[src/rtl/ws2812_rx.sv]
// WS2812 receive decoder: oversamples Din, classifies high pulses by width, assembles 24-bit GRB words.
// Latency: Rx_Valid 3 CLK_IN cycles after the first edge that samples Din low; Frame_Done 3 cycles after the reset gap completes.
// Backpressure: none; Rx_Valid/Frame_Done are single-cycle pulses and the consumer must keep up.
//
// Ports:
//   CLK_IN, RST_N (async active-low)   clock / reset
//   Ws2812_Din                         asynchronous serial line
//   Rx_Data[23:0], Rx_Valid            last completed word (bit 23 first received) + update pulse
//   Rx_Index[7:0]                      word index within frame, saturating at 255
//   Frame_Done                         pulse when the low reset gap completes
//   Rx_Error                           sticky: high pulse longer than HIGH_MAX_CYC
//   Ws2812_Dout                        forwarded data when WS2812_PASSTHRU_EN is defined, else 0
//
// Optional build macro: WS2812_PASSTHRU_EN (daisy-chain emulation: capture word 0, forward the rest).
module ws2812_rx #(
  parameter int F_CLK         = 12_000_000,
  parameter int T_THRESH_NS   = 600,
  parameter int T_RESET_NS    = 50_000,
  parameter int T_HIGH_MAX_NS = 5_000
) (
  input  logic        CLK_IN,
  input  logic        RST_N,
  input  logic        Ws2812_Din,
  output logic [23:0] Rx_Data,
  output logic        Rx_Valid,
  output logic [7:0]  Rx_Index,
  output logic        Frame_Done,
  output logic        Rx_Error,
  output logic        Ws2812_Dout
);

  localparam longint NS_PER_S     = longint'(1_000_000_000);
  localparam int     THRESH_CYC   = int'(longint'(F_CLK) * longint'(T_THRESH_NS) / NS_PER_S);
  localparam int     RESET_CYC    = int'(longint'(F_CLK) * longint'(T_RESET_NS) / NS_PER_S);
  localparam int     HIGH_MAX_CYC = int'(longint'(F_CLK) * longint'(T_HIGH_MAX_NS) / NS_PER_S);
  localparam int     CNT_W        = $clog2(RESET_CYC + 1);

  localparam logic [CNT_W-1:0] CNT_ONE    = CNT_W'(1);
  localparam logic [CNT_W-1:0] RESET_LAST = CNT_W'(RESET_CYC - 1);
  localparam logic [CNT_W-1:0] RESET_SAT  = CNT_W'(RESET_CYC);
  localparam logic [CNT_W-1:0] THRESH     = CNT_W'(THRESH_CYC);
  localparam logic [CNT_W-1:0] HIGH_MAX   = CNT_W'(HIGH_MAX_CYC);

  typedef enum logic [1:0] {
    WAIT_RESET = 2'd0,
    LOW        = 2'd1,
    HIGH       = 2'd2
  } state_t;

  logic [1:0]       sync_ff;
  logic             din_q;
  logic             din_prev;
  logic [CNT_W-1:0] lvl_cnt;
  state_t           state;
  logic [4:0]       bit_cnt;
  logic [22:0]      shift_q;

  logic             rise;
  logic             fall;
  logic             low_done;
  logic             too_long;
  logic             bit_val;
  logic [23:0]      word_nxt;

  // din_q is the synchronized line re-registered once so the FSM decision
  // lands exactly three cycles after the line is first sampled.
  assign rise     = din_q & ~din_prev;
  assign fall     = ~din_q & din_prev;
  // lvl_cnt holds the samples of the current level seen before this cycle,
  // so RESET_LAST plus the current low sample makes RESET_CYC lows.
  assign low_done = ~din_q & ~din_prev & (lvl_cnt == RESET_LAST);
  assign too_long = din_q & (lvl_cnt == HIGH_MAX);
  // On a falling edge lvl_cnt equals the number of high samples.
  assign bit_val  = (lvl_cnt > THRESH);
  assign word_nxt = {shift_q, bit_val};

  always_ff @(posedge CLK_IN or negedge RST_N) begin
    if (!RST_N) begin
      sync_ff  <= 2'b00;
      din_q    <= 1'b0;
      din_prev <= 1'b0;
      lvl_cnt  <= '0;
    end else begin
      sync_ff  <= {sync_ff[0], Ws2812_Din};
      din_q    <= sync_ff[1];
      din_prev <= din_q;
      // The edge sample is the first sample of the new level.
      if (rise || fall) begin
        lvl_cnt <= CNT_ONE;
      end else if (state == WAIT_RESET && din_q) begin
        lvl_cnt <= '0;
      end else if (lvl_cnt != RESET_SAT) begin
        lvl_cnt <= lvl_cnt + CNT_ONE;
      end
    end
  end

`ifdef WS2812_PASSTHRU_EN
  logic fwd_en;
  logic dout_q;

  // Two cycles behind the synchronized line: din_q is one, dout_q the second.
  always_ff @(posedge CLK_IN or negedge RST_N) begin
    if (!RST_N) begin
      dout_q <= 1'b0;
    end else begin
      dout_q <= fwd_en & din_q;
    end
  end

  assign Ws2812_Dout = dout_q;
`else
  logic [7:0] word_idx;

  assign Ws2812_Dout = 1'b0;
`endif

  always_ff @(posedge CLK_IN or negedge RST_N) begin
    if (!RST_N) begin
      state      <= WAIT_RESET;
      bit_cnt    <= 5'd0;
      shift_q    <= 23'd0;
      Rx_Data    <= 24'd0;
      Rx_Valid   <= 1'b0;
      Rx_Index   <= 8'd0;
      Frame_Done <= 1'b0;
      Rx_Error   <= 1'b0;
`ifdef WS2812_PASSTHRU_EN
      fwd_en     <= 1'b0;
`else
      word_idx   <= 8'd0;
`endif
    end else begin
      Rx_Valid   <= 1'b0;
      Frame_Done <= 1'b0;
      case (state)
        WAIT_RESET: begin
          bit_cnt  <= 5'd0;
          Rx_Index <= 8'd0;
`ifdef WS2812_PASSTHRU_EN
          fwd_en   <= 1'b0;
`else
          word_idx <= 8'd0;
`endif
          if (low_done) begin
            state    <= LOW;
            Rx_Error <= 1'b0;
          end
        end

        LOW: begin
          if (rise) begin
            state <= HIGH;
          end else if (low_done) begin
            // Partial bits are dropped simply by restarting bit_cnt; the
            // shift register is fully rewritten before the next word.
            Frame_Done <= 1'b1;
            bit_cnt    <= 5'd0;
            Rx_Index   <= 8'd0;
`ifdef WS2812_PASSTHRU_EN
            fwd_en     <= 1'b0;
`else
            word_idx   <= 8'd0;
`endif
          end
        end

        HIGH: begin
          if (too_long) begin
            Rx_Error <= 1'b1;
            bit_cnt  <= 5'd0;
            state    <= WAIT_RESET;
          end else if (fall) begin
            shift_q <= word_nxt[22:0];
            state   <= LOW;
            if (bit_cnt == 5'd23) begin
              bit_cnt <= 5'd0;
`ifdef WS2812_PASSTHRU_EN
              // Only the first word is ours; everything after is forwarded.
              if (!fwd_en) begin
                Rx_Data  <= word_nxt;
                Rx_Valid <= 1'b1;
                fwd_en   <= 1'b1;
              end
`else
              Rx_Data  <= word_nxt;
              Rx_Valid <= 1'b1;
              Rx_Index <= word_idx;
              if (word_idx != 8'hFF) begin
                word_idx <= word_idx + 8'd1;
              end
`endif
            end else begin
              bit_cnt <= bit_cnt + 5'd1;
            end
          end
        end

        default: begin
          state <= WAIT_RESET;
        end
      endcase
    end
  end

endmodule

[config.mk]
export PLATFORM = asap7
export DESIGN_NAME = ws2812_rx
export DESIGN_NICKNAME = d
export VERILOG_FILES = /design/src/rtl/ws2812_rx.sv
export SDC_FILE = /design/constraint.sdc
export NUM_CORES = 1
export LEC_CHECK = 0
export ABC_AREA = 1
export BUFFER_PORTS_ARGS = -buffer_cell BUFx2_ASAP7_75t_R
export CORE_ASPECT_RATIO = 1.5
export CORE_MARGIN = 1
export CORE_UTILIZATION = 55
export CORNER = TC
export CTS_CLUSTER_SIZE = 12
export DETAILED_ROUTE_END_ITERATION = 16
export GPL_ROUTABILITY_DRIVEN = 0
export PLACE_DENSITY = 0.76
export RECOVER_POWER = 25
export SETUP_SLACK_MARGIN = 30.0
export SYNTH_ARGS = -nofsm -noshare
export SYNTH_HDL_FRONTEND = slang
export SYNTH_SLANG_ARGS = --single-unit
[constraint.sdc]
# times in ps, capacitances in fF
create_clock -name CLK_IN -period 390 [get_ports CLK_IN]
set_clock_uncertainty 20 [all_clocks]
set_input_delay 39 -clock CLK_IN [delete_from_list [all_inputs] [get_ports CLK_IN]]
set_output_delay 39 -clock CLK_IN [all_outputs]
set_load 1 [all_outputs]
==> results of run 1 <==
[worst register-to-register path, stage by stage (launching register included)]
cell and delay [ps]:
DFFASRHQNx1 73, INVx3 18, NOR2x2 24, INVx3 25, NOR2x2 16, BUFx4 53, INVx1 62, NOR2x1 19
AO21x1 24
[registers in the layout, summed over array words and instances (netlist names)]
register,cells
word_idx,8
din_q,1
Frame_Done,1
Rx_Index,8
Rx_Data,24
bit_cnt,5
state,2
shift_q,23
sync_ff,2
lvl_cnt,10
Rx_Error,1
din_prev,1
Rx_Valid,1
[where the power goes]
| group | switching [mW] | total (mW) | internal [mW] |
|---|---|---|---|
| combinational | 0.0158 | 0.0192 | 0.00332 |
| sequential | 0.00217 | 0.148 | 0.146 |
| clock | 0.0953 | 0.161 | 0.0660 |
| total | 0.113 | 0.329 | 0.215 |
[cell type report]
cell class,instances,area (um^2)
repair buffers,48,3.69
tie cells,88,3.85
flip-flops and latches,87,33.0
clock inverters,5,0.685
multi-input cells,286,30.1
inverters,96,4.33
clock buffers,11,1.27
fillers,643,43.4
well taps,100,2.92
[timing repair]
action,in CTS,in global routing
hold buffers,3,0
endpoints found under the setup margin,0,1
resized for setup,0,1
setup buffers,0,2
hold endpoints to repair,1,0
[cell usage in the layout, fill, tap and decap left out, drive strengths merged]
cell type,netlist,routed
AND4,3,3
AOI21,16,16
TIEHI,1,87
OAI21,14,14
NOR3,8,8
OA21,3,3
NAND2,47,47
DFFASRHQN,87,87
OAI22,2,2
OR2,1,1
AO21,61,61
OR3,1,1
XOR2,3,3
NAND3,8,8
AND2,9,9
OA211,1,1
AOI221,1,1
INV,96,100
AND3,20,20
TIELO,1,1
AND5,3,3
AO32,1,1
NOR2,84,84
BUF,18,59
CKINVDC,0,1
[routing by layer]
metal / vias up / wire length [um] / global-route usage (%)
M7: - / 0 / 0
M6: 0 / 0 / 0
M5: 0 / 26 / 2.34
M4: 31 / 66 / 2.09
M3: 141 / 589 / 16.7
M2: 2335 / 366 / 15.6
M1: 1678 / - / -
[worst max-delay path by stage]
| stage | end | slack [ps] |
|---|---|---|
| finish | shift_q[0] | 51 |
| global route | shift_q[0] | 39 |
| CTS | shift_q[0] | 40 |
| detailed placement | shift_q[0] | 49 |
| global placement | shift_q[0] | 50 |
| floorplan | Rx_Index[0] | 75 |
[per-stage QoR]
step	hold WS, ps	area [um^2]	instances	power, mW
2_1_floorplan	-2.16	73.3	575	0.166
3_3_place_gp	24.5	77.5	700	0.172
3_5_place_dp	24.6	77.5	700	0.172
4_1_cts	0.775	79.6	719	0.331
5_1_grt	0.0649	79.8	721	0.339
6_report	1.74	79.8	721	0.329
[cells by family after synthesis]
kind of cell | Yosys count | share of synthesized area [%]
DFF | 87 | 47.4
other | 2 | 0.126
xor gates and xnor gates | 3 | 0.692
buffers and inverters | 114 | 9.16
and+or+nand+nor | 184 | 28.0
AOI/OAI and AO/OA | 99 | 14.6
==> flow_metrics.tcl, run 1 <==
set metrics [dict create \
    grt_first_pass_wirelength_um 1760 \
    clkTransAtPathRegs_ps 27 \
    post-route-drc-count 0 \
    holdPathStages 4 \
    rrSetupSlack_ps 51 \
    setup_viol 0 \
    drive_above_1_share_pct 22.4 \
    ios 39 \
    synth_commonest_cells "90 x INVx1, 87 x DFFASRHQNx1, 74 x NOR2x1" \
    min_to "sync_ff[0]" \
    avgSynthCellArea_um2 0.142 \
    yosysTopAreaCell "DFFASRHQNx1" \
    setup_tns_ps 0 \
    tightestPinTransition_ps 378 \
    cp.arrival_ps 379 \
    ys_seq_area_share_pct 47.4 \
    cts_tree "built" \
    preCtsSetupSlack_ps 48.5 \
    crit_buf_inv 4 \
    yosysTopAreaCellShare_pct 47.4 \
    reg2reg_from "state[0]" \
    synth_flop_cell "DFFASRHQNx1" \
    cts_buffers 9 \
    nNetsFinal 619 \
    grt_use_total_pct 7.57 \
    cp_max_fo 46 \
    drv_cap 0 \
    via_per_inst 5.80 \
    cts_root_buffer "BUFx4" \
    hold_path_class "in -> reg" \
    cts_buffer_depth 2 \
    critPathLaunchType "flop" \
    worstSetupEndpointType "flop" \
    power_density_mw_per_mm2 4120 \
    cp_top_family "buffers and inverters" \
    slowest_stage "DFFASRHQNx1" \
    synthToLayoutAreaGrowth_pct 14.8 \
    grt_pass1_vias 3977 \
    yosys_warnings 1 \
    clock_latency_ps 65 \
    ant_nets 0 \
    grt_max_degree 88 \
    crit_chain "INVx3 -> NOR2x2 -> INVx3 -> NOR2x2 -> BUFx4 -> INVx1 -> NOR2x1 -> AO21x1" \
    r2r_cells 8 \
    htreeDepth 3 \
    rows 50 \
    slowest_delay_ps 73 \
    violations "max-slew violations" \
    chipHeight_um 15.8 \
    startpoint "state[0]" \
    synth_cells 489 \
    wl_per_cell_um 1.45 \
    routed_wl_um 1050 \
    ys_top_cells_by_area "DFFASRHQNx1 47%, NOR2x1 9.3%, INVx1 5.7%" \
    io_buffer_count 37 \
    ys_ff_latch 87 \
    criticalPathCategory "reg -> reg" \
    status "finished with violations" \
    finalCriticalPeriod_ps 339 \
    cp.depth 8 \
    ir_drop_mv 1.96 \
    vias 4185 \
    first_pass_iters 4 \
    rsz0062_at_grt "no" \
    die_w_um 11.2 \
    fmax_mhz 2950 \
    antenna_cells 0 \
    initial_core_util_pct 56.4 \
    slew_violations 88 \
    grt_overflow 0 \
    min-delay-start "Ws2812_Din" \
    finalCritPeriodShare_pct 86.9 \
    drt-initial-drc-count 104 \
    cts_num_sinks 87 \
    final_util_pct 64.8 \
    synth_cell_types 35 \
    dp_hpwl_um 762 \
    slew_headroom_pct -18.3 \
    syn_area_um2 69.5 \
    finalHoldViolations 0 \
    coreArea_um2 123 \
    ys_async_sr_fraction_pct 100 \
    worstPathRequired_ps 430 \
    die-area_um2 176 \
    leakage_nw 59.8 \
    reg2reg_to "shift_q[0]" \
    yosysMostFrequentCell "INVx1" \
    setup_slack_ps 51.0 \
]
No activity file was read; power rests on OpenSTA's default activity.
==> inputs of run 2 (changes only) <==
--- a/config.mk
+++ b/config.mk
@@ -5,7 +5,6 @@
 export SDC_FILE = /design/constraint.sdc
 export NUM_CORES = 1
 export LEC_CHECK = 0
-export ABC_AREA = 1
 export BUFFER_PORTS_ARGS = -buffer_cell BUFx2_ASAP7_75t_R
 export CORE_ASPECT_RATIO = 1.5
 export CORE_MARGIN = 1
==> flow_metrics.tcl, run 2 <==
set metrics [dict create \
    grt_use_total_pct 8.08 \
    holdPathStages 4 \
    leakage_nw 55.7 \
    ios 39 \
    synthToLayoutAreaGrowth_pct 16.6 \
    worstPathRequired_ps 416 \
    critPathLaunchType "flop" \
    cts_hold_buf 6 \
    grt_overflow 0 \
    multiInputGateArea_um2 24.3 \
    slew_headroom_pct 21.1 \
    antenna_cells 0 \
    yosysTopAreaCell "DFFASRHQNx1" \
    grt_pass1_vias 3811 \
    grtUsagem2_pct 16.9 \
    largest_register "Rx_Data" \
    r2r_cells 5 \
    via_per_inst 6.42 \
    routed_wl_um 992 \
    synth_cells 407 \
    clkTransAtPathRegs_ps 25 \
    cts_tree "built" \
    min-delay-start "Ws2812_Din" \
    nNetsFinal 538 \
    rsz0062_at_grt "no" \
    rows 47 \
    finalCriticalPeriod_ps 333 \
    syn_area_um2 61.5 \
    reg2reg_to "word_idx[3]" \
    hold_path_class "in -> reg" \
    clock_latency_ps 66 \
    grt_max_degree 61 \
    finalHoldViolations 0 \
    chipHeight_um 15.0 \
    reg.largest.list "Rx_Data (24), shift_q (23), lvl_cnt (10)" \
    regArea_um2 33.0 \
    vias 4071 \
    ir_drop_mv 1.62 \
    power_density_mw_per_mm2 4310 \
    ys_seq_area_share_pct 53.6 \
    io_buffer_count 37 \
    setup_viol 0 \
    setup_slack_ps 57.2 \
    cp_max_fo 15 \
    initial_core_util_pct 56.5 \
    wl_per_cell_um 1.56 \
    grt.busiest_layer "M3" \
    synth_flop_cell "DFFASRHQNx1" \
    fmax_mhz 3000 \
    ys_ff_latch 87 \
    drive_above_1_share_pct 26.9 \
    nFillCells 591 \
    post-route-drc-count 0 \
    setup_tns_ps 0 \
    preCtsSetupSlack_ps 56.9 \
    cts_buffers 9 \
    yosysMostFrequentCell "DFFASRHQNx1" \
    tightestPinTransition_ps 252 \
    yosysTopAreaCellShare_pct 53.6 \
    cp.arrival_ps 358 \
    htreeDepth 3 \
    avgSynthCellArea_um2 0.151 \
    yosys_warnings 1 \
    timing.hold.ws_ps 5.15 \
    cts_buffer_depth 2 \
    layout_common_cells "87 x DFFASRHQNx1, 87 x TIEHIx1, 59 x INVx1, 46 x BUFx2, 37 x NAND2x1" \
    ys_top_cells_by_area "DFFASRHQNx1 54%, OA21x2 5.5%, NAND2x1 5.3%" \
    die-area_um2 159 \
    reg2reg_from "lvl_cnt[0]" \
    grt_first_pass_wirelength_um 1700 \
    finalPower_mw 0.309 \
    status "finished, final reports clean" \
    use_m3_pct 17.7 \
    drt-initial-drc-count 124 \
    cts_root_buffer "BUFx4" \
    ant_nets 0 \
    largest_reg_flops 24 \
    dp_hpwl_um 714 \
    first_pass_iters 3 \
    synth_cell_types 33 \
    grt.m4_usage_pct 2.22 \
    ys_async_sr_fraction_pct 100 \
    coreArea_um2 109 \
    final_util_pct 65.8 \
    die_w_um 10.6 \
    cts_num_sinks 87 \
    cts_setup_buffers 0 \
    min_to "sync_ff[0]" \
    rrSetupSlack_ps 57 \
    drv_cap 0 \
    criticalPathCategory "reg -> reg" \
    synth_commonest_cells "87 x DFFASRHQNx1, 59 x INVx1, 37 x NAND2x1" \
    finalCritPeriodShare_pct 85.3 \
    worstSetupEndpointType "flop" \
    slew_violations 0 \
    cts-resized-gates 0 \
]
run 2: changes by cell type after synthesis, moves of 13 or more:
cell,change
NOR2x1,-70
AO21x1,-35
INVx1,-31
OA21x2,+30
AND2x2,+24
NAND2x2,-23
AO21x2,-17
OR4x1,+14
NAND2x1,+13
run 2: where the power goes:
| part | switching [mW] | internal [mW] |
|---|---|---|
| combinational | 0.0138 | 0.00389 |
| clock | 0.0904 | 0.0526 |
| sequential | 0.00209 | 0.146 |
| total | 0.106 | 0.203 |
run 2: cell families (layout without fill, tap and decap cells):
logic type             count (synthesis)  count (layout)  share of synthesized area [%]
AND/OR/NAND/NOR                      145             145                           21.9
AO/OA/AOI/OAI                         93              93                           17.1
XOR/XNOR                               2               2                          0.521
other                                  2              88                          0.142
buffers and inverters                 78             125                           6.73
flip-flops                            87              87                           53.6
run 2: metal layers:
metal	vias to the layer above	part of all wire (%)	wire (um)
M1	1543	-	-
M5	0	2.5	25
M6	0	0	0
M4	26	7.6	75
M7	-	0	0
M3	215	55	546
M2	2287	35	345
run 2: worst max path at each step:
stage                from          end  slack (ps)  depth (start not counted)
2_1_floorplan  lvl_cnt[1]  word_idx[3]          64                          6
6_report       lvl_cnt[0]  word_idx[3]          57                          5
5_1_grt          state[1]   Rx_Data[4]          50                          5
3_5_place_dp   lvl_cnt[0]  word_idx[3]          57                          5
3_3_place_gp   lvl_cnt[0]  word_idx[3]          61                          5
4_1_cts        lvl_cnt[0]  word_idx[3]          60                          5
run 2: stage by stage:
step	area, um^2	instances
after global routing	71.7	634
after floorplan	65.3	493
final	71.7	634
after CTS	71.8	634
after global placement	69.9	612
after detailed placement	69.9	612
run 2: layout make-up:
type / count / area share (%)
tie cells: 88 / 5.37
inverters: 59 / 3.60
well taps: 94 / 3.82
repair buffers: 50 / 5.29
multi-input cells: 240 / 33.9
flip-flops and latches: 87 / 46.0
clock inverters: 5 / 0.569
clock buffers: 11 / 1.48
run 2: worst max-delay path: stages (launching register included):
cell         delay, ps
DFFASRHQNx1         87
OR3x1               47
OR3x2               45
OA21x2              44
OR4x1               51
OAI22x1             18
==> inputs of run 3 (changes only) <==
--- a/config.mk
+++ b/config.mk
@@ -5,15 +5,14 @@
 export SDC_FILE = /design/constraint.sdc
 export NUM_CORES = 1
 export LEC_CHECK = 0
-export BUFFER_PORTS_ARGS = -buffer_cell BUFx2_ASAP7_75t_R
 export CORE_ASPECT_RATIO = 1.5
-export CORE_MARGIN = 1
 export CORE_UTILIZATION = 55
 export CORNER = TC
 export CTS_CLUSTER_SIZE = 12
 export DETAILED_ROUTE_END_ITERATION = 16
+export DONT_BUFFER_PORTS = 1
 export GPL_ROUTABILITY_DRIVEN = 0
-export PLACE_DENSITY = 0.76
+export PLACE_DENSITY = 0.73
 export RECOVER_POWER = 25
 export SETUP_SLACK_MARGIN = 30.0
 export SYNTH_ARGS = -nofsm -noshare
==> flow_metrics.tcl, run 3 (synthesis results as in run 2) <==
set metrics [dict create \
    grt_first_pass_wirelength_um 1660 \
    clock_latency_ps 64 \
    grt_overflow 0 \
    io_buffer_count 0 \
    finalCriticalPeriod_ps 345 \
    power_density_mw_per_mm2 4550 \
    nNetsFinal 501 \
    grt_pass1_vias 3685 \
    cts_setup_buffers 0 \
    slew_violations 88 \
    cts_root_buffer "BUFx4" \
    first_pass_iters 2 \
    worstSetupEndpointType "flop" \
    crit_buf_inv 0 \
    crit_chain "OR3x1 -> OR3x2 -> OAI21x1 -> AND3x1 -> OA21x2" \
    violations "max-slew violations" \
    tightestPinTransition_ps 372 \
    routed_wl_um 988 \
    die-area_um2 159 \
    final_util_pct 63.4 \
    cp.arrival_ps 373 \
    grt_max_degree 88 \
    ios 39 \
    cts_num_sinks 87 \
    via_per_inst 6.52 \
    die_w_um 10.6 \
    finalCritPeriodShare_pct 88.4 \
    synthToLayoutAreaGrowth_pct 12.3 \
    clkTransAtPathRegs_ps 26 \
    cp_max_fo 9 \
    setup_tns_ps 0 \
    htreeDepth 3 \
    setup_viol 0 \
    nFillCells 569 \
    fmax_mhz 2900 \
    cts_buffers 9 \
    initial_core_util_pct 56.5 \
    reg.largest.list "Rx_Data (24), shift_q (23), lvl_cnt (10)" \
    criticalPathCategory "reg -> reg" \
    slew_headroom_pct -16.3 \
    rsz0062_at_grt "no" \
    vias 3886 \
    drt-initial-drc-count 125 \
    ant_nets 0 \
    status "finished with violations" \
    hold_path_class "in -> reg" \
    leakage_nw 50.9 \
    finalHoldViolations 0 \
    slowest_delay_ps 87 \
    grt_use_total_pct 7.93 \
    slowest_stage "DFFASRHQNx1" \
    drive_above_1_share_pct 21.3 \
    worstPathRequired_ps 418 \
    antenna_cells 0 \
    drv_cap 0 \
    post-route-drc-count 0 \
    chipHeight_um 15.0 \
    cts_tree "built" \
    cts_hold_buf 7 \
    coreArea_um2 109 \
    largest_register "Rx_Data" \
    rows 47 \
    cp_top_family "simple AND/OR/NAND/NOR gates" \
    ir_drop_mv 1.53 \
    layout_common_cells "87 x DFFASRHQNx1, 87 x TIEHIx1, 59 x INVx1, 37 x NAND2x1, 33 x OA21x2" \
    wl_per_cell_um 1.66 \
    cts_buffer_depth 2 \
    dp_hpwl_um 695 \
    largest_reg_flops 24 \
    critPathLaunchType "flop" \
]
-- run 3: changes by cell type in the layout (fill, tap and decap cells not counted), sizes merged --
cell,delta
BUF,-37
INV,-1
-- run 3: worst reg2reg max path: cells and delay by family, from the launching register on --
family	cells	stage delay, ps
simple gates	3	157
flops	1	87
compound gates	2	65
-- run 3: cell type report --
type / count / area [um^2] / area share, %
Sequential cell: 87 / 33.0 / 47.7
Multi-Input combinational cell: 240 / 24.3 / 35.2
Tie cell: 88 / 3.85 / 5.57
Tap cell: 94 / 2.74 / 3.97
Inverter: 59 / 2.58 / 3.73
Clock buffer: 11 / 1.17 / 1.69
Timing Repair Buffer: 13 / 1.11 / 1.60
Clock inverter: 4 / 0.379 / 0.549
-- run 3: power breakdown --
part           switching, mW  internal [mW]  leakage (nW)
registers            0.00209          0.146          12.4
logic                 0.0136        0.00385          36.7
clock network         0.0904         0.0585          1.84
total                  0.106          0.208          50.9
-- run 3: per-layer routing --
layer  global-route usage (%)  routed length (um)  vias up  part of all wire [%]
M1                          -                   -     1468                     -
M2                       16.5                 342     2190                    35
M3                       17.5                 539      198                    55
M4                       2.02                  78       30                   7.9
M5                       2.55                  27        0                   2.7
M6                          0                   0        0                     0
M7                          0                   0        -                     0
-- run 3: path summary, 6_finish.rpt --
| check | start | end | slack (ps) | depth (start not counted) |
|---|---|---|---|---|
| min in group asynchronous | RST_N | Rx_Data[8] | 70 | 3 |
| worst max-delay path | lvl_cnt[0] | Rx_Index[7] | 45 | 5 |
| worst min-delay path | Ws2812_Din | sync_ff[0] | 21 | 5 |
| worst min register to register | sync_ff[0] | sync_ff[1] | 26 | 1 |
| max in group asynchronous | RST_N | lvl_cnt[8] | 211 | 3 |
| worst max register to register | lvl_cnt[0] | Rx_Index[7] | 45 | 5 |
-- run 3: stage by stage --
stage          hold WS, ps  std cells  worst slack, ps  instance area, um^2  power (mW)
3_3_place_gp        -0.841        573             56.2                 67.0       0.164
6_report              20.8        596             45.1                 69.1       0.315
4_1_cts               1.11        595             46.5                 69.2       0.317
3_5_place_dp        -0.626        573             49.2                 67.0       0.164
2_1_floorplan        -2.16        493             63.6                 65.3       0.165
5_1_grt               16.9        596             39.5                 69.1       0.325
